This run uses the IHP SG13G2 PDK with a modified .lib file. The gates' delay, capacitance and power values were changed, so the results differ from those of the original IHP SG13G2. The other PDK files (.lef, .gds, wire RC) are unchanged.

===== src/rtl/pwm_deadtime_ctrl_pkg.sv =====
// Shared state encoding, default counter width and effective-timing clamps
// for the buck gate-drive modulator.
package buck_ctrl_pkg;

    localparam int DEF_CNT_W = 16;

    typedef enum logic [2:0] {
        IDLE,
        HS_ON,
        DEAD_HL,
        LS_ON,
        DEAD_LH
    } pwm_state_t;

    // A period shorter than two cycles cannot hold both a high and a low phase.
    function automatic logic [31:0] eff_period(input logic [31:0] p);
        return (p < 32'd2) ? 32'd2 : p;
    endfunction

    function automatic logic [31:0] eff_duty(input logic [31:0] d, input logic [31:0] pe);
        return (d > pe) ? pe : d;
    endfunction

    function automatic logic [31:0] eff_dead(input logic [31:0] t);
        return (t == 32'd0) ? 32'd1 : t;
    endfunction

endpackage


===== src/rtl/pwm_deadtime_ctrl_if.sv =====
// Control, comparator and gate-drive bundle between the modulator and the
// host / power-stage model.
interface pwm_deadtime_ctrl_if #(
    parameter int CNT_W = buck_ctrl_pkg::DEF_CNT_W
);
    logic             en;
    logic [CNT_W-1:0] period;
    logic [CNT_W-1:0] duty;
    logic [CNT_W-1:0] dead;
    logic             ls_en;
    logic             hs;
    logic             ls;
    logic             period_start;
    logic             de_active;

    modport master (
        output en, period, duty, dead, ls_en,
        input  hs, ls, period_start, de_active
    );

    modport slave (
        input  en, period, duty, dead, ls_en,
        output hs, ls, period_start, de_active
    );
endinterface


===== src/rtl/pwm_deadtime_ctrl_counter.sv =====
// Period counter with shadowed, clamped timing registers; exposes next-cycle
// values so the gate flops can be computed against the cnt they will coincide with.
module pwm_period_counter
    import buck_ctrl_pkg::*;
#(
    parameter int CNT_W      = DEF_CNT_W,
    parameter int DEF_PERIOD = 200,
    parameter int DEF_DUTY   = 100,
    parameter int DEF_DEAD   = 2
) (
    input  logic             clk,
    input  logic             rst,
    input  logic             en,
    input  logic [CNT_W-1:0] period,
    input  logic [CNT_W-1:0] duty,
    input  logic [CNT_W-1:0] dead,
    output logic             run_d,
    output logic [CNT_W-1:0] cnt_d,
    output logic [CNT_W-1:0] pe_d,
    output logic [CNT_W-1:0] de_d,
    output logic [CNT_W-1:0] te_d,
    output logic             period_start_q
);

    logic             run_q;
    logic [CNT_W-1:0] cnt_q;
    logic [CNT_W-1:0] pe_q;
    logic [CNT_W-1:0] de_q;
    logic [CNT_W-1:0] te_q;
    logic             period_start_d;
    logic             wrap;
    logic             load;
    logic [31:0]      pe_load;

    // Shadows only move at start-up or at the last cycle of a period.
    always_comb begin
        wrap    = run_q && (cnt_q == pe_q - CNT_W'(1));
        load    = en && (!run_q || wrap);
        pe_load = eff_period(32'(period));
        run_d   = en;
        pe_d    = pe_q;
        de_d    = de_q;
        te_d    = te_q;
        if (load) begin
            pe_d = CNT_W'(pe_load);
            de_d = CNT_W'(eff_duty(32'(duty), pe_load));
            te_d = CNT_W'(eff_dead(32'(dead)));
        end
        cnt_d = '0;
        if (en && run_q && !wrap) begin
            cnt_d = cnt_q + CNT_W'(1);
        end
        period_start_d = en && (cnt_d == '0);
    end

    always_ff @(posedge clk or negedge rst) begin
        if (!rst) begin
            run_q          <= 1'b0;
            cnt_q          <= '0;
            pe_q           <= CNT_W'(DEF_PERIOD);
            de_q           <= CNT_W'(DEF_DUTY);
            te_q           <= CNT_W'(DEF_DEAD);
            period_start_q <= 1'b0;
        end else begin
            run_q          <= run_d;
            cnt_q          <= cnt_d;
            pe_q           <= pe_d;
            de_q           <= de_d;
            te_q           <= te_d;
            period_start_q <= period_start_d;
        end
    end

endmodule


===== src/rtl/pwm_deadtime_ctrl.sv =====
// Complementary hs/ls gate generator with programmable dead time and
// per-period latched diode emulation.
module pwm_deadtime_ctrl
    import buck_ctrl_pkg::*;
#(
    parameter int CNT_W      = DEF_CNT_W,
    parameter int DEF_PERIOD = 200,
    parameter int DEF_DUTY   = 100,
    parameter int DEF_DEAD   = 2
) (
    input logic               clk,
    input logic               rst,
    pwm_deadtime_ctrl_if.slave bus
);

    logic             run_nxt;
    logic [CNT_W-1:0] cnt_nxt;
    logic [CNT_W-1:0] pe_nxt;
    logic [CNT_W-1:0] de_nxt;
    logic [CNT_W-1:0] te_nxt;
    logic             period_start_q;

    pwm_period_counter #(
        .CNT_W      (CNT_W),
        .DEF_PERIOD (DEF_PERIOD),
        .DEF_DUTY   (DEF_DUTY),
        .DEF_DEAD   (DEF_DEAD)
    ) u_counter (
        .clk            (clk),
        .rst            (rst),
        .en             (bus.en),
        .period         (bus.period),
        .duty           (bus.duty),
        .dead           (bus.dead),
        .run_d          (run_nxt),
        .cnt_d          (cnt_nxt),
        .pe_d           (pe_nxt),
        .de_d           (de_nxt),
        .te_d           (te_nxt),
        .period_start_q (period_start_q)
    );

    pwm_state_t     state_q, state_d;
    logic           hs_q, hs_d;
    logic           ls_q, ls_d;
    logic           de_active_q, de_active_d;
    logic           de_sample;
    logic [CNT_W:0] cnt_x;
    logic [CNT_W:0] ls_open;
    logic [CNT_W:0] ls_guard;

    // Phase is decoded from the upcoming cnt; the extra bit keeps De+Te and cnt+Te from wrapping.
    always_comb begin
        cnt_x    = {1'b0, cnt_nxt};
        ls_open  = {1'b0, de_nxt} + {1'b0, te_nxt};
        ls_guard = cnt_x + {1'b0, te_nxt};
        state_d  = IDLE;
        if (run_nxt) begin
            if (cnt_nxt < de_nxt) begin
                state_d = HS_ON;
            end else if (cnt_x < ls_open) begin
                state_d = DEAD_HL;
            end else if (ls_guard < {1'b0, pe_nxt}) begin
                state_d = LS_ON;
            end else begin
                state_d = DEAD_LH;
            end
        end
        de_sample   = (state_q == LS_ON) || (state_d == LS_ON);
        de_active_d = 1'b0;
        if (run_nxt && (cnt_nxt != '0)) begin
            de_active_d = de_active_q || (de_sample && !bus.ls_en);
        end
        hs_d = (state_d == HS_ON);
        ls_d = (state_d == LS_ON) && !de_active_d;
    end

    always_ff @(posedge clk or negedge rst) begin
        if (!rst) begin
            state_q     <= IDLE;
            hs_q        <= 1'b0;
            ls_q        <= 1'b0;
            de_active_q <= 1'b0;
        end else begin
            state_q     <= state_d;
            hs_q        <= hs_d;
            ls_q        <= ls_d;
            de_active_q <= de_active_d;
        end
    end

    assign bus.hs           = hs_q;
    assign bus.ls           = ls_q;
    assign bus.period_start = period_start_q;
    assign bus.de_active    = de_active_q;

endmodule


===== src/flat_wrapper.sv =====
// flat-port wrapper written by rule: the top's interface ports become plain ports
module pwm_deadtime_ctrl_flat import buck_ctrl_pkg::*;
#(
    parameter int CNT_W      = DEF_CNT_W,
    parameter int DEF_PERIOD = 200,
    parameter int DEF_DUTY   = 100,
    parameter int DEF_DEAD   = 2
)
  (clk, rst, bus_en, bus_period, bus_duty, bus_dead, bus_ls_en, bus_hs, bus_ls, bus_period_start, bus_de_active);
  pwm_deadtime_ctrl_if #(.CNT_W(CNT_W)) bus_i ();
  input logic clk;
  input logic rst;
  input wire logic [$bits(bus_i.en)-1:0] bus_en;
  input wire logic [$bits(bus_i.period)-1:0] bus_period;
  input wire logic [$bits(bus_i.duty)-1:0] bus_duty;
  input wire logic [$bits(bus_i.dead)-1:0] bus_dead;
  input wire logic [$bits(bus_i.ls_en)-1:0] bus_ls_en;
  output wire logic [$bits(bus_i.hs)-1:0] bus_hs;
  output wire logic [$bits(bus_i.ls)-1:0] bus_ls;
  output wire logic [$bits(bus_i.period_start)-1:0] bus_period_start;
  output wire logic [$bits(bus_i.de_active)-1:0] bus_de_active;
  assign bus_i.en = bus_en;
  assign bus_i.period = bus_period;
  assign bus_i.duty = bus_duty;
  assign bus_i.dead = bus_dead;
  assign bus_i.ls_en = bus_ls_en;
  assign bus_hs = bus_i.hs;
  assign bus_ls = bus_i.ls;
  assign bus_period_start = bus_i.period_start;
  assign bus_de_active = bus_i.de_active;
  pwm_deadtime_ctrl #(.CNT_W(CNT_W), .DEF_PERIOD(DEF_PERIOD), .DEF_DUTY(DEF_DUTY), .DEF_DEAD(DEF_DEAD)) u_core (.clk(clk), .rst(rst), .bus(bus_i));
endmodule

===== config.mk =====
export PLATFORM = ihp-sg13g2
export DESIGN_NAME = pwm_deadtime_ctrl_flat
export DESIGN_NICKNAME = d
export VERILOG_FILES = /design/src/rtl/pwm_deadtime_ctrl_pkg.sv /design/src/rtl/pwm_deadtime_ctrl_if.sv /design/src/rtl/pwm_deadtime_ctrl_counter.sv /design/src/rtl/pwm_deadtime_ctrl.sv /design/src/flat_wrapper.sv
export SDC_FILE = /design/constraint.sdc
export NUM_CORES = 1
export LEC_CHECK = 0
export BUFFER_PORTS_ARGS = -buffer_cell sg13g2_buf_2
export CAP_MARGIN = 40
export CORE_MARGIN = 25
export CORE_UTILIZATION = 61
export DETAILED_ROUTE_END_ITERATION = 10
export LIB_FILES = /design/modified/sg13g2_stdcell_typ_1p20V_25C.lib
export PLACE_DENSITY_LB_ADDON = 0.1
export SETUP_SLACK_MARGIN = 0.3
export SLEW_MARGIN = 25
export SYNTH_ARGS = -nofsm -noshare
export SYNTH_HDL_FRONTEND = slang
export SYNTH_HIERARCHICAL = 1
export SYNTH_SLANG_ARGS = --single-unit

===== constraint.sdc =====
create_clock -name clk -period 8.7 [get_ports clk]
set_input_delay 2.175 -clock clk [delete_from_list [all_inputs] [get_ports clk]]
set_output_delay 2.175 -clock clk [all_outputs]
set_load 0.02 [all_outputs]

===== ihp-sg13g2_excerpts/config.mk =====
# From ihp-sg13g2/config.mk (excerpt)
# A value set with ?= is a default, which the design's own settings replace.
export DONT_USE_CELLS += \
sg13g2_lgcp_1 \
sg13g2_sighold \
sg13g2_slgcp_1 \
sg13g2_dfrbp_2
export CORE_MARGIN ?= 17.5
export PLACE_DENSITY ?= 0.65
export MIN_ROUTING_LAYER    ?= Metal2
export MAX_ROUTING_LAYER    ?= Metal5

===== ihp-sg13g2_excerpts/tech.lef =====
# From ihp-sg13g2/lef/sg13g2_tech.lef (excerpt)
LAYER Metal2
  TYPE ROUTING ;
  DIRECTION VERTICAL ;
  PITCH 0.48 ;
  WIDTH 0.20 ;
END Metal2
LAYER Metal3
  TYPE ROUTING ;
  DIRECTION HORIZONTAL ;
  PITCH 0.42 ;
  WIDTH 0.20 ;
END Metal3
LAYER Metal4
  TYPE ROUTING ;
  DIRECTION VERTICAL ;
  PITCH 0.48 ;
  WIDTH 0.20 ;
END Metal4
LAYER Metal5
  TYPE ROUTING ;
  DIRECTION HORIZONTAL ;
  PITCH 0.42 ;
  WIDTH 0.20 ;
END Metal5
# From ihp-sg13g2/lef/sg13g2_stdcell.lef (excerpt)
SITE CoreSite
  CLASS CORE ;
  SIZE 0.48 BY 3.78 ;
END CoreSite

===== ihp-sg13g2_excerpts/setRC.tcl =====
# From ihp-sg13g2/setRC.tcl (excerpt)
# kohm/um and pF/um, for estimates until the routed wires are extracted.
set_layer_rc -layer Metal2 -resistance 2.53519E-03 -capacitance 1.69121E-04
set_layer_rc -layer Metal3 -resistance 1.54329E-03 -capacitance 1.82832E-04
set_layer_rc -layer Metal4 -resistance 6.31424E-04 -capacitance 1.66454E-04
set_layer_rc -layer Metal5 -resistance 6.84051E-04 -capacitance 8.57431E-05
set_wire_rc -signal -resistance 2.07259E-03 -capacitance 1.73072E-04
set_wire_rc -clock -resistance 2.48603E-03 -capacitance 1.44812E-04

===== ihp-sg13g2_excerpts/modified/cells.lib =====
/* modified .lib: these are not the original PDK's values */
/* Excerpt of the modified library that the flow read. Cells: for some kinds of gate, the type with
   the most total area after synthesis (run 1). It also covers part of the worst setup path after
   layout (run 1). Some of that path's arcs have their delay table, with only the index points near
   the path's slews and loads. Where several tables fit an arc's edges, the slowest sets its delay;
   tables that set no delay on this path are left out. Further tables are examples, with their first
   few index points only. Everything else is left out. */
/* /design/modified/sg13g2_stdcell_typ_1p20V_25C.lib (modified) */
library (sg13g2_stdcell_typ_1p20V_25C) {
  delay_model : table_lookup;
  capacitive_load_unit (1,pf);
  leakage_power_unit : "1pW";
  time_unit : "1ns";
  voltage_unit : "1V";
  input_threshold_pct_fall : 50;
  input_threshold_pct_rise : 50;
  nom_voltage : 1.2;
  output_threshold_pct_fall : 50;
  output_threshold_pct_rise : 50;
  slew_lower_threshold_pct_fall : 20;
  slew_lower_threshold_pct_rise : 20;
  slew_upper_threshold_pct_fall : 80;
  slew_upper_threshold_pct_rise : 80;
  power_lut_template (POWER_7x7ds1) {
    variable_1 : input_transition_time;
    variable_2 : total_output_net_capacitance;
  }
  lu_table_template (TIMING_DELAY_7x7ds1) {
    variable_1 : input_net_transition;
    variable_2 : total_output_net_capacitance;
  }
  power_lut_template (passive_POWER_7x1ds1) {
    variable_1 : input_transition_time;
  }
  cell (sg13g2_a21o_1) {
    area : 12.7008;
    pin (X) {
      direction : "output";
      function : "((A1*A2)+B1)";
      timing () {
        related_pin : "B1";
        timing_sense : positive_unate;
        timing_type : combinational;
        when : "(A1 * !A2)";
        cell_fall (TIMING_DELAY_7x7ds1) {
          index_1 ("0.174, 0.3294, 0.6408");
          index_2 ("0.001, 0.0234");
          values ( \
            "0.154927, 0.225422", \
            "0.191635, 0.264608", \
            "0.242587, 0.321663" \
          );
        }
      }
    }
    pin (A1) {
      direction : "input";
      capacitance : 0.00230994;
    }
    pin (A2) {
      direction : "input";
      capacitance : 0.00238624;
    }
    pin (B1) {
      direction : "input";
      capacitance : 0.00223689;
    }
  }
  cell (sg13g2_a21oi_1) {
    area : 9.072;
    cell_leakage_power : 162.557;
    pin (Y) {
      direction : "output";
      function : "!((A1*A2)+B1)";
    }
    pin (A1) {
      direction : "input";
      capacitance : 0.00256183;
    }
    pin (A2) {
      direction : "input";
      capacitance : 0.00259207;
    }
    pin (B1) {
      direction : "input";
      capacitance : 0.00244655;
    }
  }
  cell (sg13g2_and2_1) {
    area : 9.072;
    cell_leakage_power : 132.106;
    pin (X) {
      direction : "output";
      function : "(A*B)";
    }
    pin (A) {
      direction : "input";
      capacitance : 0.00223745;
    }
    pin (B) {
      direction : "input";
      capacitance : 0.00223179;
    }
  }
  cell (sg13g2_and3_1) {
    area : 12.7008;
    pin (X) {
      direction : "output";
      function : "(A*B*C)";
      timing () {
        related_pin : "C";
        timing_sense : positive_unate;
        timing_type : combinational;
        cell_rise (TIMING_DELAY_7x7ds1) {
          index_1 ("0.0966, 0.174, 0.3294");
          index_2 ("0.001, 0.0234");
          values ( \
            "0.26532, 0.418102", \
            "0.307086, 0.462798", \
            "0.370805, 0.532523" \
          );
        }
      }
    }
    pin (A) {
      direction : "input";
      capacitance : 0.00223143;
    }
    pin (B) {
      direction : "input";
      capacitance : 0.00221268;
    }
    pin (C) {
      direction : "input";
      capacitance : 0.00221978;
    }
  }
  cell (sg13g2_buf_2) {
    area : 9.072;
    pin (X) {
      direction : "output";
      function : "A";
      timing () {
        related_pin : "A";
        timing_sense : positive_unate;
        timing_type : combinational;
        cell_fall (TIMING_DELAY_7x7ds1) {
          index_1 ("0.0186, 0.0966");
          index_2 ("0.001, 0.0468");
          values ( \
            "0.105613, 0.212043", \
            "0.168379, 0.277058" \
          );
        }
      }
    }
    pin (A) {
      direction : "input";
      capacitance : 0.00240972;
    }
  }
  cell (sg13g2_buf_4) {
    area : 14.5152;
    cell_leakage_power : 401.451;
    pin (X) {
      direction : "output";
      function : "A";
    }
    pin (A) {
      direction : "input";
      capacitance : 0.00340598;
    }
  }
  cell (sg13g2_dfrbpq_1) {
    area : 48.9888;
    cell_leakage_power : 898.508;
    pin (Q) {
      direction : "output";
      function : "IQ";
      timing () {
        related_pin : "CLK";
        timing_sense : non_unate;
        timing_type : rising_edge;
        cell_rise (TIMING_DELAY_7x7ds1) {
          index_1 ("0.0186, 0.0966, 0.174");
          index_2 ("0.001, 0.0234, 0.039");
          values ( \
            "0.29074, 0.412094, 0.492662", \
            "0.360622, 0.483046, 0.563829", \
            "0.408367, 0.530565, 0.611328" \
          );
        }
      }
    }
    pin (CLK) {
      direction : "input";
      capacitance : 0.00276968;
      internal_power () {
        rise_power (passive_POWER_7x1ds1) {
          index_1 ("0.0186, 0.0966");
          values ( \
            "0.0157969, 0.0152445" \
          );
        }
      }
    }
    pin (D) {
      direction : "input";
      capacitance : 0.00141962;
    }
    pin (RESET_B) {
      direction : "input";
      capacitance : 0.00508666;
    }
    ff (IQ,IQN) {
      clear : "RESET_B'";
      clocked_on : "CLK";
      next_state : "D";
    }
  }
  cell (sg13g2_inv_1) {
    area : 5.4432;
    cell_leakage_power : 56.0728;
    pin (Y) {
      direction : "output";
      function : "!(A)";
      timing () {
        related_pin : "A";
        timing_sense : negative_unate;
        timing_type : combinational;
        cell_rise (TIMING_DELAY_7x7ds1) {
          index_1 ("0.0186, 0.0966, 0.174");
          index_2 ("0.001, 0.0234");
          values ( \
            "0.0257059, 0.106121", \
            "0.0497917, 0.159224", \
            "0.0618241, 0.201288" \
          );
        }
      }
    }
    pin (A) {
      direction : "input";
      capacitance : 0.00295347;
    }
  }
  cell (sg13g2_mux2_1) {
    area : 18.144;
    cell_leakage_power : 339.948;
    pin (X) {
      direction : "output";
      function : "(!S*A0)+(S*A1)";
      timing () {
        related_pin : "S";
        timing_sense : negative_unate;
        timing_type : combinational;
        when : "(A0 * !A1)";
        cell_rise (TIMING_DELAY_7x7ds1) {
          index_1 ("0.0186, 0.0966");
          index_2 ("0.001, 0.0234");
          values ( \
            "0.140986, 0.225461", \
            "0.181613, 0.266215" \
          );
        }
      }
      internal_power () {
        related_pin : "S";
        rise_power (POWER_7x7ds1) {
          index_1 ("0.0186, 0.0966");
          index_2 ("0.001, 0.0234, 0.039");
          values ( \
            "0.00934907, 0.00974109, 0.00976942", \
            "0.00925499, 0.00962713, 0.00968728" \
          );
        }
      }
    }
    pin (A0) {
      direction : "input";
      capacitance : 0.00269713;
    }
    pin (A1) {
      direction : "input";
      capacitance : 0.00279807;
    }
    pin (S) {
      direction : "input";
      capacitance : 0.0048988;
    }
  }
  cell (sg13g2_nand2_1) {
    area : 7.2576;
    cell_leakage_power : 81.2456;
    pin (Y) {
      direction : "output";
      function : "!(A*B)";
    }
    pin (A) {
      direction : "input";
      capacitance : 0.0026262;
    }
    pin (B) {
      direction : "input";
      capacitance : 0.00271009;
    }
  }
  cell (sg13g2_nand2_2) {
    area : 10.8864;
    pin (Y) {
      direction : "output";
      function : "!(A*B)";
      timing () {
        related_pin : "A";
        timing_sense : negative_unate;
        timing_type : combinational;
        cell_rise (TIMING_DELAY_7x7ds1) {
          index_1 ("0.0966, 0.174, 0.3294, 0.6408");
          index_2 ("0.001, 0.0468");
          values ( \
            "0.079113, 0.262585", \
            "0.0972853, 0.330815", \
            "0.119071, 0.437158", \
            "0.142187, 0.590614" \
          );
        }
      }
    }
    pin (A) {
      direction : "input";
      capacitance : 0.00508837;
    }
    pin (B) {
      direction : "input";
      capacitance : 0.00519895;
    }
  }
  cell (sg13g2_nor2_1) {
    area : 7.2576;
    cell_leakage_power : 92.8743;
    pin (Y) {
      direction : "output";
      function : "!(A+B)";
    }
    pin (A) {
      direction : "input";
      capacitance : 0.00282783;
    }
    pin (B) {
      direction : "input";
      capacitance : 0.00271473;
    }
  }
  cell (sg13g2_nor3_1) {
    area : 9.072;
    pin (Y) {
      direction : "output";
      function : "!(A+B+C)";
      timing () {
        related_pin : "B";
        timing_sense : negative_unate;
        timing_type : combinational;
        cell_rise (TIMING_DELAY_7x7ds1) {
          index_1 ("0.0186, 0.0966, 0.174");
          index_2 ("0.001, 0.0234");
          values ( \
            "0.111273, 0.421457", \
            "0.150513, 0.466275", \
            "0.17538, 0.507207" \
          );
        }
      }
    }
    pin (A) {
      direction : "input";
      capacitance : 0.00280021;
    }
    pin (B) {
      direction : "input";
      capacitance : 0.0028107;
    }
    pin (C) {
      direction : "input";
      capacitance : 0.00269585;
    }
  }
  cell (sg13g2_o21ai_1) {
    area : 9.072;
    cell_leakage_power : 200.091;
    pin (Y) {
      direction : "output";
      function : "!((A1+A2)*B1)";
      timing () {
        related_pin : "A1";
        timing_sense : negative_unate;
        timing_type : combinational;
        cell_rise (TIMING_DELAY_7x7ds1) {
          index_1 ("0.0966, 0.174");
          index_2 ("0.001, 0.0234");
          values ( \
            "0.159232, 0.427573", \
            "0.190186, 0.473888" \
          );
        }
      }
    }
    pin (A1) {
      direction : "input";
      capacitance : 0.00293325;
    }
    pin (A2) {
      direction : "input";
      capacitance : 0.00290632;
    }
    pin (B1) {
      direction : "input";
      capacitance : 0.00279238;
    }
  }
  cell (sg13g2_or2_1) {
    area : 9.072;
    cell_leakage_power : 189.577;
    pin (X) {
      direction : "output";
      function : "(A+B)";
      timing () {
        related_pin : "A";
        timing_sense : positive_unate;
        timing_type : combinational;
        cell_rise (TIMING_DELAY_7x7ds1) {
          index_1 ("0.0186, 0.0966");
          index_2 ("0.001, 0.0234");
          values ( \
            "0.059185, 0.128458", \
            "0.0982069, 0.168029" \
          );
        }
      }
    }
    pin (A) {
      direction : "input";
      capacitance : 0.00271563;
    }
    pin (B) {
      direction : "input";
      capacitance : 0.00252683;
    }
  }
  cell (sg13g2_xnor2_1) {
    area : 14.5152;
    cell_leakage_power : 202.558;
    pin (Y) {
      direction : "output";
      function : "!(A^B)";
      timing () {
        related_pin : "B";
        timing_sense : positive_unate;
        timing_type : combinational;
        when : "A";
        cell_rise (TIMING_DELAY_7x7ds1) {
          index_1 ("0.0966, 0.174, 0.3294");
          index_2 ("0.001, 0.0234");
          values ( \
            "0.132437, 0.222634", \
            "0.160616, 0.251993", \
            "0.20042, 0.295093" \
          );
        }
      }
      internal_power () {
        related_pin : "B";
        rise_power (POWER_7x7ds1) {
          index_1 ("0.0186, 0.0966");
          index_2 ("0.001, 0.0234, 0.039");
          values ( \
            "0.00914786, 0.00910984, 0.0089023", \
            "0.00876009, 0.00894139, 0.00889733" \
          );
        }
      }
    }
    pin (A) {
      direction : "input";
      capacitance : 0.00607153;
    }
    pin (B) {
      direction : "input";
      capacitance : 0.00549537;
    }
  }
}

Results with the modified .lib:
# [Cells and area after synthesis (run 1), for the excerpt's cell types]
[synth_cell_usage] cell="dfrbpq_1" n=72 area_um2=3527.2
[synth_cell_usage] cell="xnor2_1" n=52 area_um2=754.8
[synth_cell_usage] cell="mux2_1" n=38 area_um2=689.5
[synth_cell_usage] cell="o21ai_1" n=73 area_um2=662.3
[synth_cell_usage] cell="a21oi_1" n=69 area_um2=626.0
[synth_cell_usage] cell="nor2_1" n=83 area_um2=602.4
[synth_cell_usage] cell="nand2_1" n=69 area_um2=500.8
[synth_cell_usage] cell="a21o_1" n=38 area_um2=482.6
[synth_cell_usage] cell="nor3_1" n=44 area_um2=399.2
[synth_cell_usage] cell="inv_1" n=65 area_um2=353.8
[synth_cell_usage] cell="buf_4" n=22 area_um2=319.3
[synth_cell_usage] cell="buf_2" n=25 area_um2=226.8
[synth_cell_usage] cell="and2_1" n=23 area_um2=208.7
[synth_cell_usage] cell="and3_1" n=15 area_um2=190.5
[synth_cell_usage] cell="or2_1" n=15 area_um2=136.1
[synth_cell_usage] cell="nand2_2" n=5 area_um2=54.4
[synth_cell_usage] cell="other types (24)" n=374 area_um2=4282.6
[synth_cell_usage] cell="all cells" n=1082 area_um2=14016.9

# [Worst setup path after layout (run 1), arc by arc]
# Extracted parasitics: loads include the wires, and delays are computed at the effective capacitance, not at the whole load.
[layout_launch] kind="input -> register" input_arrival_ns=2.1750
[layout_path_arcs] cell="buf_2" pins="A->X" edges="fall->fall" wire_delay_in_ns=0.0001 input_transition_ns=0.0001 fanout=6 load_cap_pF=0.0348 cell_delay_ns=0.1685
[layout_path_arcs] cell="nor4_2" pins="A->Y" edges="fall->rise" wire_delay_in_ns=0.0007 input_transition_ns=0.1122 fanout=2 load_cap_pF=0.0146 cell_delay_ns=0.3462
[layout_path_arcs] cell="nand4_1" pins="D->Y" edges="rise->fall" wire_delay_in_ns=0.0003 input_transition_ns=0.2830 fanout=1 load_cap_pF=0.0036 cell_delay_ns=0.3395
[layout_path_arcs] cell="buf_1" pins="A->X" edges="fall->fall" wire_delay_in_ns=0.0000 input_transition_ns=0.2511 fanout=2 load_cap_pF=0.0115 cell_delay_ns=0.2544
[layout_path_arcs] cell="nand2_1" pins="B->Y" edges="fall->rise" wire_delay_in_ns=0.0002 input_transition_ns=0.0866 fanout=2 load_cap_pF=0.0095 cell_delay_ns=0.1599
[layout_path_arcs] cell="xnor2_1" pins="B->Y" edges="rise->rise" wire_delay_in_ns=0.0001 input_transition_ns=0.1238 fanout=1 load_cap_pF=0.0046 cell_delay_ns=0.1568
[layout_path_arcs] cell="and3_1" pins="C->X" edges="rise->rise" wire_delay_in_ns=0.0001 input_transition_ns=0.1135 fanout=1 load_cap_pF=0.0064 cell_delay_ns=0.3113
[layout_path_arcs] cell="a22oi_1" pins="B2->Y" edges="rise->fall" wire_delay_in_ns=0.0001 input_transition_ns=0.1026 fanout=6 load_cap_pF=0.0269 cell_delay_ns=0.1987
[layout_path_arcs] cell="buf_1" pins="A->X" edges="fall->fall" wire_delay_in_ns=0.0004 input_transition_ns=0.1965 fanout=2 load_cap_pF=0.0122 cell_delay_ns=0.2399
[layout_path_arcs] cell="mux2_1" pins="S->X" edges="fall->rise" wire_delay_in_ns=0.0001 input_transition_ns=0.0874 fanout=2 load_cap_pF=0.0114 cell_delay_ns=0.2160
[layout_path_arcs] cell="a21oi_1" pins="A2->Y" edges="rise->fall" wire_delay_in_ns=0.0002 input_transition_ns=0.0753 fanout=6 load_cap_pF=0.0392 cell_delay_ns=0.2435
[layout_path_arcs] cell="a21o_1" pins="B1->X" edges="fall->fall" wire_delay_in_ns=0.0015 input_transition_ns=0.2741 fanout=1 load_cap_pF=0.0037 cell_delay_ns=0.1874
[layout_path_arcs] cell="a221oi_1" pins="B2->Y" edges="fall->rise" wire_delay_in_ns=0.0000 input_transition_ns=0.0381 fanout=2 load_cap_pF=0.0230 cell_delay_ns=0.3291
[layout_path_arcs] cell="nor4_2" pins="A->Y" edges="rise->fall" wire_delay_in_ns=0.0008 input_transition_ns=0.3610 fanout=4 load_cap_pF=0.0238 cell_delay_ns=0.2736
[layout_path_arcs] cell="nor4_2" pins="C->Y" edges="fall->rise" wire_delay_in_ns=0.0003 input_transition_ns=0.1836 fanout=5 load_cap_pF=0.0215 cell_delay_ns=0.4070
[layout_path_arcs] cell="nor4_2" pins="B->Y" edges="rise->fall" wire_delay_in_ns=0.0002 input_transition_ns=0.3748 fanout=3 load_cap_pF=0.0140 cell_delay_ns=0.2276
[layout_path_arcs] cell="o21ai_1" pins="A1->Y" edges="fall->rise" wire_delay_in_ns=0.0001 input_transition_ns=0.1549 fanout=4 load_cap_pF=0.0168 cell_delay_ns=0.3796
[layout_path_arcs] cell="and4_2" pins="D->X" edges="rise->rise" wire_delay_in_ns=0.0002 input_transition_ns=0.3339 fanout=1 load_cap_pF=0.0036 cell_delay_ns=0.5214
[layout_path_arcs] cell="o21ai_1" pins="A2->Y" edges="rise->fall" wire_delay_in_ns=0.0000 input_transition_ns=0.0986 fanout=1 load_cap_pF=0.0033 cell_delay_ns=0.1234
[layout_path_arcs] cell="nand2_1" pins="B->Y" edges="fall->rise" wire_delay_in_ns=0.0000 input_transition_ns=0.0983 fanout=1 load_cap_pF=0.0040 cell_delay_ns=0.1288
[layout_path_arcs] cell="nand4_1" pins="C->Y" edges="rise->fall" wire_delay_in_ns=0.0000 input_transition_ns=0.1509 fanout=1 load_cap_pF=0.0059 cell_delay_ns=0.3213
[layout_path_arcs] cell="nand2_2" pins="A->Y" edges="fall->rise" wire_delay_in_ns=0.0000 input_transition_ns=0.2412 fanout=4 load_cap_pF=0.0276 cell_delay_ns=0.2632
[layout_path_arcs] cell="nand2_2" pins="B->Y" edges="rise->fall" wire_delay_in_ns=0.0010 input_transition_ns=0.2186 fanout=2 load_cap_pF=0.0071 cell_delay_ns=0.1917
[layout_path_arcs] cell="nor3_1" pins="B->Y" edges="fall->rise" wire_delay_in_ns=0.0000 input_transition_ns=0.1136 fanout=1 load_cap_pF=0.0047 cell_delay_ns=0.2092
[layout_capture] arrival_ns=8.3794 t_required_ns=8.9412 setup_slack_ns=0.5618

Results with the modified .lib:
==> results of run 1 <==
cell type report:
| type | count | area (um^2) |
|---|---|---|
| multi-input cells | 862 | 9120 |
| repair buffers | 143 | 1180 |
| clock buffers | 17 | 749 |
| clock inverters | 8 | 43.5 |
| flip-flops and latches | 72 | 3530 |
| inverters | 65 | 354 |
| fillers | 1151 | 7250 |
worst register-to-register path: cells and delay by family, from the launching register on:
family	cells	stage delay (ns)
DFF	1	0.45
and+or+nand+nor	14	4.74
AOI/OAI and AO/OA	5	0.70
xor gates and xnor gates	1	0.31
buffers and inverters	3	0.96
muxes	1	0.27
cell usage in the layout, fill, tap and decap left out, drive strengths merged:
cell and n:
a21o 38, or3 10, o21ai 73, xor2 26
a221oi 27, nand4 35, nor2b 37, and4 9
nand2 74, and3 16, xnor2 52, nor2 87
nor3 45, nand3b 9, nor4 37, and2 23
or4 5, or2 16, nand3 52, mux2 39
nand2b 52, buf 160, a21oi 69, dfrbpq 72
a22oi 31, inv 73
power groups by stage:
stage               Clock (W)  Sequential, W  Combinational, W
finish               0.000428       0.000699          0.000433
global route         0.000445       0.000700          0.000474
CTS                  0.000431       0.000698          0.000418
detailed placement          0       0.000709          0.000415
global placement            0       0.000708          0.000410
floorplan                   0       0.000704          0.000349
kinds of logic after synthesis:
kind of cell,count (synthesis),share of synthesized area (%)
flops,72,25.2
xor+xnor,78,8.08
buf+inv,148,10.0
simple gates,507,33.8
mux,39,5.06
compound gates,238,17.8
per-layer routing:
layer | up-vias | part of all wire, %
Metal4 | 4 | 5.1
Metal2 | 3761 | 49
Metal3 | 262 | 46
Metal5 | - | 0.081
Metal1 | 4016 | -
registers in the layout, summed over array words and instances (netlist names):
signal / count
u_core/u_counter/te_q: 16
u_core/bus.de_active: 1
u_core/u_counter/run_q: 1
u_core/state_q: 3
u_core/u_counter/de_q: 16
u_core/u_counter/pe_q: 16
u_core/u_counter/period_start_q: 1
u_core/u_counter/cnt_q: 16
u_core/bus.hs: 1
u_core/bus.ls: 1
worst paths after layout:
check | cells past startpoint | start | end | slack, ns
worst max-delay path | 24 | bus_period[13] | u_core/bus.ls | 0.56
worst min-delay path | 1 | u_core/u_counter/te_q[5] | u_core/u_counter/te_q[5] | 0.55
worst max register to register | 24 | u_core/u_counter/pe_q[3] | u_core/bus.ls | 0.97
worst min register to register | 1 | u_core/u_counter/te_q[5] | u_core/u_counter/te_q[5] | 0.55
max in group asynchronous | 5 | rst | u_core/u_counter/te_q[8] | 4.64
min in group asynchronous | 1 | rst | u_core/u_counter/te_q[0] | 2.03
what timing repair did:
item,CTS,global route
setup endpoints to repair,0,5
resized for setup,0,10
setup buffers,0,11
stage by stage:
stage / setup TNS [ns] / util [%] / total power [W] / cell area, um^2
5_1_grt: 0 / 67.4 / 0.00162 / 15000
6_report: 0 / 67.4 / 0.00156 / 15000
3_3_place_gp: 0 / 63.2 / 0.00112 / 14000
3_5_place_dp: -0.223 / 63.2 / 0.00112 / 14000
4_1_cts: 0 / 66.8 / 0.00155 / 14800
2_1_floorplan: 0 / - / 0.00105 / 14000
==> report_table.html, run 1 <==
<table>
<tr><th>Metric</th><th>Value</th></tr>
<tr><th colspan="2">Timing</th></tr>
<tr><td>Setup repair after global routing missed its margin</td><td>false</td></tr>
<tr><td>Setup WS post-layout</td><td>around 0.56 ns</td></tr>
<tr><td>Peak clock frequency supported by timing</td><td>about 120 MHz</td></tr>
<tr><td>Actual slew at the worst max-slew pin</td><td>0.743 ns</td></tr>
<tr><td>Final-report max-slew violation count</td><td>0</td></tr>
<tr><td>Final hold slack</td><td>between 0.5 and 0.6 ns</td></tr>
<tr><td>Fin crit share</td><td>between 90% and 100%</td></tr>
<tr><td>Endpoints failing setup</td><td>0</td></tr>
<tr><td>Post-layout min period</td><td>slightly above 8 ns</td></tr>
<tr><td>Pins over their fanout limit</td><td>1</td></tr>
<tr><td>Fin. Hold Viols</td><td>0</td></tr>
<tr><td>Worst relative slew slack</td><td>between 70% and 80%</td></tr>
<tr><td>Clock Skews</td><td>between 0.009 and 0.01 ns</td></tr>
<tr><th colspan="2">Floorplanning</th></tr>
<tr><td>Standard cell core area</td><td>around 22000 um^2</td></tr>
<tr><td>Die area</td><td>between 40000 and 50000 um^2</td></tr>
<tr><td># IOs</td><td>56</td></tr>
<tr><td>Well Taps</td><td>0</td></tr>
<tr><td>Floorplan die height</td><td>202 um</td></tr>
<tr><td>Std-Cell Rows</td><td>39</td></tr>
<tr><td>Effective utilization at floorplan</td><td>a little over three fifths</td></tr>
<tr><td>DIE WIDTH</td><td>between 200 and 250 um</td></tr>
<tr><th colspan="2">Worst setup path</th></tr>
<tr><td>Gate family responsible for the most delay along the worst path</td><td>simple AND/OR/NAND/NOR gates</td></tr>
<tr><td>Largest stage delay on the critical path</td><td>0.52 ns</td></tr>
<tr><td>CP Launch Type</td><td>input port</td></tr>
<tr><td>Series of cell instances along the critical path</td><td>buf_2 -&gt; nor4_2 -&gt; nand4_1 -&gt; buf_1 -&gt; nand2_1 -&gt; xnor2_1 -&gt; and3_1 -&gt; a22oi_1 -&gt; buf_1 -&gt; mux2_1 -&gt; a21oi_1 -&gt; a21o_1 -&gt; a221oi_1 -&gt; nor4_2 -&gt; nor4_2 -&gt; nor4_2 -&gt; o21ai_1 -&gt; and4_2 -&gt; o21ai_1 -&gt; nand2_1 -&gt; nand4_1 -&gt; nand2_2 -&gt; nand2_2 -&gt; nor3_1</td></tr>
<tr><td>Arrival time at the worst endpoint</td><td>roughly 8.4 ns</td></tr>
<tr><td>Crit path kind</td><td>input port to register</td></tr>
<tr><td>Crit-path max FO</td><td>6</td></tr>
<tr><td>Data required time of the critical path</td><td>slightly below 9 ns</td></tr>
<tr><td>Critical-path top delay cell</td><td>sg13g2_and4_2</td></tr>
<tr><td>Crit path buffers/inverters</td><td>3</td></tr>
<tr><td>Most frequent cell on the critical path</td><td>sg13g2_nor4_2</td></tr>
<tr><td>Endpoint kind of the worst setup timing path</td><td>register</td></tr>
<tr><th colspan="2">Logic synthesis</th></tr>
<tr><td>Cell types with the highest counts after synthesis</td><td>sg13g2_nor2_1, sg13g2_o21ai_1, sg13g2_dfrbpq_1</td></tr>
<tr><td>Post-synth top flop</td><td>sg13g2_dfrbpq_1</td></tr>
<tr><td>Syn nets</td><td>1134</td></tr>
<tr><td>Area fraction of the dominant cell type after synthesis</td><td>between 20% and 30%</td></tr>
<tr><td>Sequential-to-total area share from yosys stat</td><td>about a quarter</td></tr>
<tr><td>Count of different cell masters after synthesis</td><td>40</td></tr>
<tr><td>Most common cell in the synthesized netlist</td><td>sg13g2_nor2_1</td></tr>
<tr><td>Syn Std Cell Area</td><td>roughly 14000 um^2</td></tr>
<tr><td>Cell type contributing the most total cell area after synthesis</td><td>sg13g2_dfrbpq_1</td></tr>
<tr><td>Number of instances in the synthesized netlist</td><td>approximately 1.1k</td></tr>
<tr><td>Number of synthesis warnings</td><td>5</td></tr>
<tr><td>Synthesized area divided by synthesized cell count</td><td>between 10 and 15 um^2</td></tr>
<tr><td>Register bit count reported by yosys</td><td>between 70 and 80</td></tr>
<tr><td>Dominant cells by area after synthesis</td><td>sg13g2_dfrbpq_1, sg13g2_xnor2_1, sg13g2_mux2_1</td></tr>
<tr><th colspan="2">Global routing</th></tr>
<tr><td>Global-route Metal4 utilization</td><td>less than 1%</td></tr>
<tr><td>Global-route wire length before repair</td><td>48500 um</td></tr>
<tr><td>Initial antenna violation count</td><td>0</td></tr>
<tr><td>Maximum number of pins on one net before global-route repair</td><td>17</td></tr>
<tr><td>Vias in the first global route</td><td>about 7.8k</td></tr>
<tr><td>Gr usage total</td><td>between 10% and 20%</td></tr>
<tr><td>Metal2 global-route usage</td><td>24.9%</td></tr>
<tr><td>Gr busiest metal</td><td>Metal2</td></tr>
<tr><td>Leftover overflow at the end of global routing</td><td>0</td></tr>
<tr><td>Fraction of Metal3 tracks used by global routing</td><td>~17%</td></tr>
<tr><th colspan="2">Power and ir drop</th></tr>
<tr><td>Total power per unit cell area</td><td>about 100 nW/um^2</td></tr>
<tr><td>Pint</td><td>between 0.001 and 0.0015 W</td></tr>
<tr><td>Switching pwr</td><td>approximately 0.00035 W</td></tr>
<tr><td>Comb power frac</td><td>27.7%</td></tr>
<tr><td>Switching fraction of total power</td><td>22.8%</td></tr>
<tr><td>Reg power frac</td><td>~45%</td></tr>
<tr><td>Highest ir drop seen on vdd</td><td>roughly 0.0040 V</td></tr>
<tr><td>Leak</td><td>792 nW</td></tr>
<tr><td>Relative contribution of the clock network to total power</td><td>27.5%</td></tr>
<tr><th colspan="2">Routing</th></tr>
<tr><td>Wirelength per Cell</td><td>26.5 um</td></tr>
<tr><td>Routed Metal2 length</td><td>~15000 um</td></tr>
<tr><td>Number of detailed-routing iterations run before antenna repair</td><td>4</td></tr>
<tr><td>Remaining number of nets flagged by the antenna check after routing</td><td>0</td></tr>
<tr><td>DRC violations left</td><td>0</td></tr>
<tr><td>Ratio of routed vias to standard cells</td><td>6.89</td></tr>
<tr><td>Detailed router's first-iteration violation count</td><td>a little under 700</td></tr>
<tr><td>WL final</td><td>just over 30000 um</td></tr>
<tr><td>Total via count in the routed design</td><td>approximately 8.0k</td></tr>
<tr><td>Total Metal3 wirelength after detailed routing</td><td>~14000 um</td></tr>
<tr><td>Metal4 wire length</td><td>1570 um</td></tr>
<tr><th colspan="2">Clock network</th></tr>
<tr><td>Root Buffer</td><td>sg13g2_buf_8</td></tr>
<tr><td>CTS tree</td><td>done</td></tr>
<tr><td>Clk slew on worst S/H paths</td><td>around 0.060 ns</td></tr>
<tr><td>Number of buffers added to fix hold violations after cts</td><td>0</td></tr>
<tr><td>Sinks on Clock Net</td><td>72</td></tr>
<tr><td>TritonCTS buffer count</td><td>17</td></tr>
<tr><td>Bufs on Longest Clock Path</td><td>2</td></tr>
<tr><td>Clock latency on the worst-skew pair</td><td>0.54 ns</td></tr>
<tr><td>Maximum level of the CTS H-tree</td><td>4</td></tr>
<tr><th colspan="2">Status</th></tr>
<tr><td>Violations in the final reports</td><td>max-fanout violations</td></tr>
<tr><td>Status</td><td>finished, violations left</td></tr>
<tr><th colspan="2">Layout</th></tr>
<tr><td>Antenna fix cells</td><td>0</td></tr>
<tr><td>Non-filler instance count after layout</td><td>1167</td></tr>
<tr><td>Area growth from synthesis to layout</td><td>6.81%</td></tr>
<tr><td>Ratio of cells with drive above 1 in the final layout</td><td>between 9 and 10%</td></tr>
<tr><td># nets final</td><td>roughly 1.2k</td></tr>
<tr><th colspan="2">Place</th></tr>
<tr><td>Number of placed instances, taps included</td><td>around 1.1k</td></tr>
<tr><td>Detailed placement HPWL</td><td>between 20000 and 30000 um</td></tr>
<tr><td>Worst setup timing slack at the placement stage</td><td>-0.112 ns</td></tr>
<tr><td>Count of port buffers added during placement</td><td>between 50 and 60</td></tr>
<tr><td>Gp weighted congestion</td><td>~0.51</td></tr>
<tr><th colspan="2">Job</th></tr>
<tr><td>Number of violations of the max-capacitance limit</td><td>0</td></tr>
<tr><th colspan="2">Worst hold path</th></tr>
<tr><td>Path category of the worst min-delay check</td><td>register to register</td></tr>
</table>
Power figures use the tool's default switching activity.
==> run 2, diff against run 1 <==
--- a/config.mk
+++ b/config.mk
@@ -6,7 +6,8 @@
 export NUM_CORES = 1
 export LEC_CHECK = 0
 export BUFFER_PORTS_ARGS = -buffer_cell sg13g2_buf_2
-export CAP_MARGIN = 40
+export CAP_MARGIN = 20
+export CORE_ASPECT_RATIO = 2
 export CORE_MARGIN = 25
 export CORE_UTILIZATION = 61
 export DETAILED_ROUTE_END_ITERATION = 10
Results with the modified .lib:
==> run 2 against run 1 <==
Against the previous run: the flow still finishes with violations (max-fanout violations); setup slack improved by 0.029 ns; non-clock buffer count stayed put; sequential share of layout area about the same; power is 0.94% higher; via count grew 5.7%; final area rose by 0.12%; die area rose by 2.3%; combinational power grew 1%; cell count is the same; maximum frequency up 0.36%; worst hold slack got worse by 0.023 ns; critical path type unchanged.
==> report_table.html, run 2 (same netlist as run 1, synthesis figures left out) <==
<table>
<tr><th>Metric</th><th>Value</th></tr>
<tr><th colspan="2">Clock network</th></tr>
<tr><td>TritonCTS buffer count</td><td>17 (unchanged)</td></tr>
<tr><td>Bufs on Longest Clock Path</td><td>2 (unchanged)</td></tr>
<tr><td>Maximum level of the CTS H-tree</td><td>4 (unchanged)</td></tr>
<tr><td>Root Buffer</td><td>sg13g2_buf_8</td></tr>
<tr><td>Sinks on Clock Net</td><td>72 (unchanged)</td></tr>
<tr><td>CTS tree</td><td>done</td></tr>
<tr><td>Clk slew on worst S/H paths</td><td>0.06 ns (about the same)</td></tr>
<tr><td>Clock latency on the worst-skew pair</td><td>0.54 ns (about the same)</td></tr>
<tr><th colspan="2">Routing</th></tr>
<tr><td>Number of detailed-routing iterations run before antenna repair</td><td>5 (+1)</td></tr>
<tr><td>Detailed router's first-iteration violation count</td><td>905 (+34%)</td></tr>
<tr><td>Metal4 wire length</td><td>4230 um (+170%)</td></tr>
<tr><td>Total via count in the routed design</td><td>8500 (+5.7%)</td></tr>
<tr><td>Wirelength per Cell</td><td>29.9 um (+13%)</td></tr>
<tr><td>WL final</td><td>34900 um (+13%)</td></tr>
<tr><td>Ratio of routed vias to standard cells</td><td>7.28 (+5.7%)</td></tr>
<tr><td>Total Metal3 wirelength after detailed routing</td><td>12700 um (-10%)</td></tr>
<tr><td>DRC violations left</td><td>0 (unchanged)</td></tr>
<tr><td>Remaining number of nets flagged by the antenna check after routing</td><td>0 (unchanged)</td></tr>
<tr><td>Routed Metal2 length</td><td>18000 um (+18%)</td></tr>
<tr><th colspan="2">Power and ir drop</th></tr>
<tr><td>Total power per unit cell area</td><td>105 nW/um^2 (+0.82%)</td></tr>
<tr><td>Total design power</td><td>0.00157 W (+0.94%)</td></tr>
<tr><td>Highest ir drop seen on vdd</td><td>0.00208 V (-48%)</td></tr>
<tr><td>Leak</td><td>820 nW (+3.6%)</td></tr>
<tr><th colspan="2">Worst setup path</th></tr>
<tr><td>Arrival time at the worst endpoint</td><td>8.44 ns (+0.06 ns)</td></tr>
<tr><td>Critical register-to-register path startpoint</td><td>u_core/u_counter/pe_q[3]</td></tr>
<tr><td>Series of cell instances along the critical path</td><td>buf_2 -&gt; nor4_2 -&gt; nand4_1 -&gt; buf_2 -&gt; buf_1 -&gt; o21ai_1 -&gt; xnor2_1 -&gt; a22oi_1 -&gt; buf_8 -&gt; a21oi_1 -&gt; a22oi_1 -&gt; xor2_1 -&gt; nand4_1 -&gt; nor4_2 -&gt; nor4_2 -&gt; nor4_2 -&gt; o21ai_1 -&gt; and4_2 -&gt; o21ai_1 -&gt; nand2_1 -&gt; nand4_1 -&gt; nand2_2 -&gt; buf_1 -&gt; and3_1</td></tr>
<tr><td>Largest stage delay on the critical path</td><td>0.47 ns (-0.05 ns)</td></tr>
<tr><td>Critical-path top delay cell</td><td>sg13g2_nor4_2</td></tr>
<tr><td>Data required time of the critical path</td><td>9.03 ns (+0.09 ns)</td></tr>
<tr><td>CP Launch Type</td><td>input port</td></tr>
<tr><td>Minimum setup slack among reg-to-reg paths</td><td>0.97 ns (about the same)</td></tr>
<tr><td>Gate family responsible for the most delay along the worst path</td><td>simple AND/OR/NAND/NOR gates</td></tr>
<tr><td>Endpoint kind of the worst setup timing path</td><td>register</td></tr>
<tr><td>Timing startpoint of the critical path</td><td>bus_period[12]</td></tr>
<tr><td>Crit-path max FO</td><td>7 (+1)</td></tr>
<tr><td>Crit path kind</td><td>input port to register</td></tr>
<tr><td>Most frequent cell on the critical path</td><td>sg13g2_nor4_2</td></tr>
<tr><td>Crit path buffers/inverters</td><td>5 (+2)</td></tr>
<tr><th colspan="2">Floorplanning</th></tr>
<tr><td>Die area</td><td>41600 um^2 (+2.3%)</td></tr>
<tr><td>Std-Cell Rows</td><td>56 (+44%)</td></tr>
<tr><td>Floorplan die height</td><td>264 um (+31%)</td></tr>
<tr><td>Standard cell core area</td><td>22600 um^2 (+1.5%)</td></tr>
<tr><td># IOs</td><td>56 (unchanged)</td></tr>
<tr><td>Effective utilization at floorplan</td><td>62.1% (-0.94 points)</td></tr>
<tr><td>DIE WIDTH</td><td>157 um (-22%)</td></tr>
<tr><td>Well Taps</td><td>0 (unchanged)</td></tr>
<tr><th colspan="2">Global routing</th></tr>
<tr><td>Initial antenna violation count</td><td>0 (unchanged)</td></tr>
<tr><td>Leftover overflow at the end of global routing</td><td>0 (unchanged)</td></tr>
<tr><td>Global-route Metal4 utilization</td><td>1.53% (+1.2 points)</td></tr>
<tr><td>Metal2 global-route usage</td><td>32.1% (+7.2 points)</td></tr>
<tr><td>Fraction of Metal3 tracks used by global routing</td><td>13.9% (-2.6 points)</td></tr>
<tr><td>Global-route wire length before repair</td><td>52400 um (+8.1%)</td></tr>
<tr><td>Gr usage total</td><td>11.4% (+1.1 points)</td></tr>
<tr><td>Vias in the first global route</td><td>7469 (-3.9%)</td></tr>
<tr><td>Maximum number of pins on one net before global-route repair</td><td>17 (unchanged)</td></tr>
<tr><td>Gr busiest metal</td><td>Metal2</td></tr>
<tr><th colspan="2">Layout</th></tr>
<tr><td>Ratio of cells with drive above 1 in the final layout</td><td>9.08% (unchanged)</td></tr>
<tr><td>Antenna fix cells</td><td>0 (unchanged)</td></tr>
<tr><td>Storage cell area</td><td>3530 um^2 (unchanged)</td></tr>
<tr><td>Non-filler instance count after layout</td><td>1167 (unchanged)</td></tr>
<tr><td>Highest-count cells in the layout ignoring fill and taps</td><td>sg13g2_nor2_1, sg13g2_buf_1, sg13g2_inv_1, sg13g2_o21ai_1, sg13g2_dfrbpq_1</td></tr>
<tr><td># nets final</td><td>1213 (unchanged)</td></tr>
<tr><td>Area growth from synthesis to layout</td><td>6.94%</td></tr>
<tr><td>Most common library cell in the layout ignoring fill and taps</td><td>sg13g2_nor2_1</td></tr>
<tr><td>Fraction of the core area covered by cells at the end of the flow</td><td>66.5% (-0.93 points)</td></tr>
<tr><td>Multi-input gate area in the final layout</td><td>9120 um^2 (about the same)</td></tr>
<tr><td>Fillers</td><td>1200 (+4.3%)</td></tr>
<tr><th colspan="2">Place</th></tr>
<tr><td>Count of port buffers added during placement</td><td>55 (unchanged)</td></tr>
<tr><td>Number of placed instances, taps included</td><td>1131 (unchanged)</td></tr>
<tr><td>Gp weighted congestion</td><td>0.554 (+7.6%)</td></tr>
<tr><td>Detailed placement HPWL</td><td>28500 um (+13%)</td></tr>
<tr><td>Worst setup timing slack at the placement stage</td><td>-0.0451 ns (+0.0668 ns)</td></tr>
<tr><th colspan="2">Worst hold path</th></tr>
<tr><td>HP Start</td><td>u_core/u_counter/te_q[1]</td></tr>
<tr><td>Path category of the worst min-delay check</td><td>register to register</td></tr>
<tr><th colspan="2">Timing</th></tr>
<tr><td>Setup WS post-layout</td><td>0.591 ns (+0.0288 ns)</td></tr>
<tr><td>Endpoints failing setup</td><td>0 (unchanged)</td></tr>
<tr><td>Final-report max-slew violation count</td><td>0 (unchanged)</td></tr>
<tr><td>Actual slew at the worst max-slew pin</td><td>0.775 ns (+0.0317 ns)</td></tr>
<tr><td>Fin. Hold Viols</td><td>0 (unchanged)</td></tr>
<tr><td>Final hold slack</td><td>0.525 ns (-0.0232 ns)</td></tr>
<tr><td>Worst relative slew slack</td><td>69.1% (-1.3 points)</td></tr>
<tr><td>Peak clock frequency supported by timing</td><td>123 MHz (+0.36%)</td></tr>
<tr><td>Setup repair after global routing missed its margin</td><td>false</td></tr>
<tr><td>Fin crit share</td><td>93.2% (-0.33 points)</td></tr>
<tr><td>Post-layout min period</td><td>8.11 ns (-0.0288 ns)</td></tr>
<tr><td>Clock Skews</td><td>0.00781 ns (-0.00151 ns)</td></tr>
<tr><td>Pins over their fanout limit</td><td>1 (unchanged)</td></tr>
<tr><th colspan="2">Status</th></tr>
<tr><td>Violations in the final reports</td><td>max-fanout violations</td></tr>
<tr><td>Status</td><td>finished, violations left</td></tr>
<tr><th colspan="2">Job</th></tr>
<tr><td>Number of violations of the max-capacitance limit</td><td>0 (unchanged)</td></tr>
</table>
==> run 2: changes by cell type in the layout (fill, tap and decap cells not counted) <==
cell and delta:
sg13g2_buf_2 -2, sg13g2_a21oi_1 -1, sg13g2_a21oi_2 +1, sg13g2_buf_1 +1
sg13g2_buf_8 +1
==> run 2: area by class of cell <==
type,instances,area share [%]
Clock buffer,17,5.00
Clock inverter,8,0.290
Inverter,65,2.36
Sequential cell,72,23.5
Multi-Input combinational cell,862,60.8
Timing Repair Buffer,143,7.98
==> run 2: path summary, 6_finish.rpt <==
| kind | cells past startpoint | end |
|---|---|---|
| max | 24 | u_core/state_q[2] |
| max in group asynchronous | 5 | u_core/u_counter/te_q[4] |
| min reg2reg | 1 | u_core/u_counter/te_q[1] |
| min in group asynchronous | 1 | u_core/u_counter/period_start_q |
| min | 1 | u_core/u_counter/te_q[1] |
| max reg2reg | 23 | u_core/state_q[2] |
==> run 2: timing repair <==
action / 4_1_cts / 5_1_grt
setup endpoints to repair: 0 / 5
hold buffers: 0 / 0
gates resized for setup: 0 / 9
setup buffers: 0 / 11
==> run 2: power by group <==
group | total, W | switching [W] | internal (W)
Clock | 0.000435 | 0.000121 | 0.000314
Sequential | 0.000701 | 0.0000136 | 0.000687
Combinational | 0.000439 | 0.000235 | 0.000204
Total | 0.00157 | 0.000369 | 0.00120
==> run 2: per-layer routing <==
metal	share of wire, %	vias up
Metal2	52	3967
Metal4	12	0
Metal3	36	500
Metal1	-	4033
Metal5	0	-
==> run 2: worst register-to-register path: stages (launching register included) <==
cell and delay, ns:
sg13g2_dfrbpq_1 0.45, sg13g2_nor2b_1 0.47, sg13g2_nand4_1 0.63, sg13g2_xnor2_1 0.26, sg13g2_a22oi_1 0.18, sg13g2_nor4_1 0.14
sg13g2_a21oi_1 0.14, sg13g2_nand2_2 0.26, sg13g2_buf_1 0.27, sg13g2_nor2_1 0.65, sg13g2_buf_1 0.49, sg13g2_nand3_1 0.34
sg13g2_nand2b_1 0.29, sg13g2_a22oi_1 0.25, sg13g2_o21ai_1 0.14, sg13g2_nor2b_1 0.28, sg13g2_nand4_1 0.26, sg13g2_or2_1 0.23
sg13g2_a221oi_1 0.29, sg13g2_and3_1 0.37, sg13g2_nor4_1 0.12, sg13g2_a221oi_1 0.18, sg13g2_and4_1 0.49, sg13g2_and3_1 0.33
==> run 2: metrics by stage <==
step | instance area, um^2 | setup TNS, ns
after CTS | 14800 | 0
after global placement | 14000 | 0
final | 15000 | 0
after global routing | 15000 | 0
after floorplan | 14000 | 0
after detailed placement | 14000 | -0.0451
==> run 3, diff against run 2 <==
--- a/config.mk
+++ b/config.mk
@@ -5,12 +5,12 @@
 export SDC_FILE = /design/constraint.sdc
 export NUM_CORES = 1
 export LEC_CHECK = 0
-export BUFFER_PORTS_ARGS = -buffer_cell sg13g2_buf_2
 export CAP_MARGIN = 20
 export CORE_ASPECT_RATIO = 2
 export CORE_MARGIN = 25
 export CORE_UTILIZATION = 61
 export DETAILED_ROUTE_END_ITERATION = 10
+export DONT_BUFFER_PORTS = 1
 export LIB_FILES = /design/modified/sg13g2_stdcell_typ_1p20V_25C.lib
 export PLACE_DENSITY_LB_ADDON = 0.1
 export SETUP_SLACK_MARGIN = 0.3
Results with the modified .lib:
==> run 3 against run 2 <==
Against the previous run: the run still ends with max-fanout violations unresolved; final area decreased by 3.7%; critical path depth unchanged; clock power about the same; clock-buffer cell count unchanged; worst hold slack got worse by 0.0028 ns; critical path type unchanged; largest power group unchanged.
==> report_table.html, run 3 (same netlist as run 1, synthesis figures left out) <==
<table>
<tr><th>Metric</th><th>Value</th></tr>
<tr><th colspan="2">Status</th></tr>
<tr><td>Status</td><td>finished, violations left</td></tr>
<tr><td>Violations in the final reports</td><td>max-fanout violations</td></tr>
<tr><th colspan="2">Worst setup path</th></tr>
<tr><td>R2R depth</td><td>25 (+8.7%)</td></tr>
<tr><td>Arrival time at the worst endpoint</td><td>8.17 ns (-0.27 ns)</td></tr>
<tr><td>Series of cell instances along the critical path</td><td>nor4_1 -&gt; nand4_1 -&gt; buf_1 -&gt; nand2_2 -&gt; xnor2_1 -&gt; and3_1 -&gt; a22oi_1 -&gt; buf_1 -&gt; nand2b_1 -&gt; a22oi_1 -&gt; xor2_1 -&gt; nand4_1 -&gt; nor4_2 -&gt; nor4_2 -&gt; nor4_2 -&gt; buf_1 -&gt; xnor2_1 -&gt; nand2b_1 -&gt; nand3_1 -&gt; nand3_1 -&gt; or3_1 -&gt; nand2_2 -&gt; nand2_2 -&gt; nor3_1</td></tr>
<tr><td>Crit path buffers/inverters</td><td>3 (-2)</td></tr>
<tr><td>Crit-path max FO</td><td>7 (unchanged)</td></tr>
<tr><td>Data required time of the critical path</td><td>8.97 ns (-0.06 ns)</td></tr>
<tr><td>Gate family responsible for the most delay along the worst path</td><td>simple AND/OR/NAND/NOR gates</td></tr>
<tr><td>CP Launch Type</td><td>input port</td></tr>
<tr><td>Endpoint kind of the worst setup timing path</td><td>register</td></tr>
<tr><td>Stages on the worst setup path</td><td>24 (unchanged)</td></tr>
<tr><td>Largest stage delay on the critical path</td><td>0.51 ns (+0.04 ns)</td></tr>
<tr><td>Critical-path top delay cell</td><td>sg13g2_nor4_2</td></tr>
<tr><td>Crit path kind</td><td>input port to register</td></tr>
<tr><th colspan="2">Routing</th></tr>
<tr><td>Total via count in the routed design</td><td>8117 (-4.5%)</td></tr>
<tr><td>Remaining number of nets flagged by the antenna check after routing</td><td>0 (unchanged)</td></tr>
<tr><td>Detailed router's first-iteration violation count</td><td>750 (-17%)</td></tr>
<tr><td>Ratio of routed vias to standard cells</td><td>7.31 (+0.40%)</td></tr>
<tr><td>DRC violations left</td><td>0 (unchanged)</td></tr>
<tr><td>WL final</td><td>33700 um (-3.5%)</td></tr>
<tr><td>Number of detailed-routing iterations run before antenna repair</td><td>5 (unchanged)</td></tr>
<tr><td>Wirelength per Cell</td><td>30.3 um (+1.4%)</td></tr>
<tr><th colspan="2">Floorplanning</th></tr>
<tr><td>Standard cell core area</td><td>22600 um^2 (unchanged)</td></tr>
<tr><td>DIE WIDTH</td><td>157 um (unchanged)</td></tr>
<tr><td>Die area</td><td>41600 um^2 (unchanged)</td></tr>
<tr><td>Std-Cell Rows</td><td>56 (unchanged)</td></tr>
<tr><td>Effective utilization at floorplan</td><td>62.1% (unchanged)</td></tr>
<tr><td>Floorplan die height</td><td>264 um (unchanged)</td></tr>
<tr><td>Well Taps</td><td>0 (unchanged)</td></tr>
<tr><td># IOs</td><td>56 (unchanged)</td></tr>
<tr><th colspan="2">Timing</th></tr>
<tr><td>Post-layout min period</td><td>7.90 ns (-0.208 ns)</td></tr>
<tr><td>Pins over their fanout limit</td><td>1 (unchanged)</td></tr>
<tr><td>Fin. Hold Viols</td><td>0 (unchanged)</td></tr>
<tr><td>Peak clock frequency supported by timing</td><td>127 MHz (+2.6%)</td></tr>
<tr><td>Worst relative slew slack</td><td>70.1% (+0.99 points)</td></tr>
<tr><td>Clock Skews</td><td>0.00927 ns (+0.00146 ns)</td></tr>
<tr><td>Total Neg Setup Slack</td><td>0 ns (unchanged)</td></tr>
<tr><td>Endpoints failing setup</td><td>0 (unchanged)</td></tr>
<tr><td>Final-report max-slew violation count</td><td>0 (unchanged)</td></tr>
<tr><td>Fin crit share</td><td>90.8% (-2.4 points)</td></tr>
<tr><td>Actual slew at the worst max-slew pin</td><td>0.750 ns (-0.0249 ns)</td></tr>
<tr><td>Setup repair after global routing missed its margin</td><td>true</td></tr>
<tr><th colspan="2">Worst hold path</th></tr>
<tr><td>Path category of the worst min-delay check</td><td>register to register</td></tr>
<tr><td>Cell depth of the worst hold path</td><td>1 (unchanged)</td></tr>
<tr><th colspan="2">Global routing</th></tr>
<tr><td>Global-route Metal4 utilization</td><td>1.92% (+0.38 points)</td></tr>
<tr><td>Fraction of Metal3 tracks used by global routing</td><td>14.1% (+0.16 points)</td></tr>
<tr><td>Global-route wire length before repair</td><td>50500 um (-3.6%)</td></tr>
<tr><td>Gr usage total</td><td>11.0% (-0.35 points)</td></tr>
<tr><td>Metal2 global-route usage</td><td>29.9% (-2.2 points)</td></tr>
<tr><td>Gr busiest metal</td><td>Metal2</td></tr>
<tr><td>Vias in the first global route</td><td>7244 (-3.0%)</td></tr>
<tr><td>Maximum number of pins on one net before global-route repair</td><td>73 (+56)</td></tr>
<tr><td>Initial antenna violation count</td><td>0 (unchanged)</td></tr>
<tr><td>Leftover overflow at the end of global routing</td><td>0 (unchanged)</td></tr>
<tr><th colspan="2">Place</th></tr>
<tr><td>Number of placed instances, taps included</td><td>1069 (-5.5%)</td></tr>
<tr><td>Gp weighted congestion</td><td>0.567 (+2.3%)</td></tr>
<tr><td>Count of port buffers added during placement</td><td>0 (-100%)</td></tr>
<tr><td>Detailed placement HPWL</td><td>27000 um (-5.3%)</td></tr>
<tr><th colspan="2">Clock network</th></tr>
<tr><td>Bufs on Longest Clock Path</td><td>2 (unchanged)</td></tr>
<tr><td>TritonCTS buffer count</td><td>17 (unchanged)</td></tr>
<tr><td>Clk slew on worst S/H paths</td><td>0.06 ns (about the same)</td></tr>
<tr><td>Sinks on Clock Net</td><td>72 (unchanged)</td></tr>
<tr><td>CTS tree</td><td>done</td></tr>
<tr><td>Clock latency on the worst-skew pair</td><td>0.55 ns (about the same)</td></tr>
<tr><td>Maximum level of the CTS H-tree</td><td>4 (unchanged)</td></tr>
<tr><td>Root Buffer</td><td>sg13g2_buf_8</td></tr>
<tr><th colspan="2">Layout</th></tr>
<tr><td>Non-filler instance count after layout</td><td>1110 (-4.9%)</td></tr>
<tr><td>Antenna fix cells</td><td>0 (unchanged)</td></tr>
<tr><td># nets final</td><td>1156 (-4.7%)</td></tr>
<tr><td>Ratio of cells with drive above 1 in the final layout</td><td>4.14% (-4.9 points)</td></tr>
<tr><td>Area growth from synthesis to layout</td><td>2.98%</td></tr>
<tr><td>Fillers</td><td>1271 (+5.9%)</td></tr>
<tr><td>Highest-count cells in the layout ignoring fill and taps</td><td>sg13g2_nor2_1, sg13g2_buf_1, sg13g2_inv_1, sg13g2_o21ai_1, sg13g2_dfrbpq_1</td></tr>
<tr><th colspan="2">Job</th></tr>
<tr><td>Number of violations of the max-capacitance limit</td><td>0 (unchanged)</td></tr>
<tr><th colspan="2">Power and ir drop</th></tr>
<tr><td>Highest ir drop seen on vdd</td><td>0.00189 V (-9.4%)</td></tr>
<tr><td>Leak</td><td>849 nW (+3.5%)</td></tr>
<tr><td>Total power per unit cell area</td><td>108 nW/um^2 (+2.5%)</td></tr>
</table>
[run 3: changes by cell type in the layout (fill, tap and decap cells not counted), sizes merged]
cell  change
buf      -57
[run 3: final cells by class]
class	instances	area (um^2)	area share, %
clock buffers	17	749	5.19
clock inverters	8	43.5	0.302
inverters	65	354	2.45
multi-input cells	862	9110	63.1
flip-flops and latches	72	3530	24.4
repair buffers	86	650	4.50
[run 3: through the flow]
step / hold slack [ns] / utilization [%] / total power, W / setup slack, ns / instance area [um^2]
3_3_place_gp: 0.483 / 59.7 / 0.00111 / 0.211 / 13500
5_1_grt: 0.552 / 64.0 / 0.00161 / 0.264 / 14400
4_1_cts: 0.523 / 63.3 / 0.00154 / 0.593 / 14300
3_5_place_dp: 0.495 / 59.7 / 0.00111 / 0.0969 / 13500
6_report: 0.522 / 64.0 / 0.00155 / 0.798 / 14400
2_1_floorplan: 0.463 / - / 0.00105 / 0.834 / 14000
[run 3: final timing paths]
path | to | startpoint | slack, ns
max in group asynchronous | u_core/u_counter/de_q[0] | rst | 6.78
worst max register to register | u_core/bus.ls | u_core/u_counter/pe_q[3] | 0.81
worst min register to register | u_core/u_counter/te_q[1] | u_core/u_counter/te_q[1] | 0.52
worst min-delay path | u_core/u_counter/te_q[1] | u_core/u_counter/te_q[1] | 0.52
worst max-delay path | u_core/bus.ls | bus_period[6] | 0.80
min in group asynchronous | u_core/u_counter/run_q | rst | 1.81
[run 3: routing by layer]
metal,wire (um),share of wire [%]
Metal2,17400,52
Metal3,12600,37
Metal4,3650,11
Metal5,36,0.11
[run 3: what timing repair did]
action | in CTS | in global routing
hold buffers | 0 | 0
setup buffers | 0 | 16
gates resized for setup | 0 | 8
setup endpoints to repair | 0 | 5
[run 3: power by group]
part / switching [W] / total, W / internal [W]
sequential: 0.0000144 / 0.000701 / 0.000687
combinational: 0.000219 / 0.000417 / 0.000198
clock: 0.000122 / 0.000436 / 0.000314
total: 0.000355 / 0.00155 / 0.00120
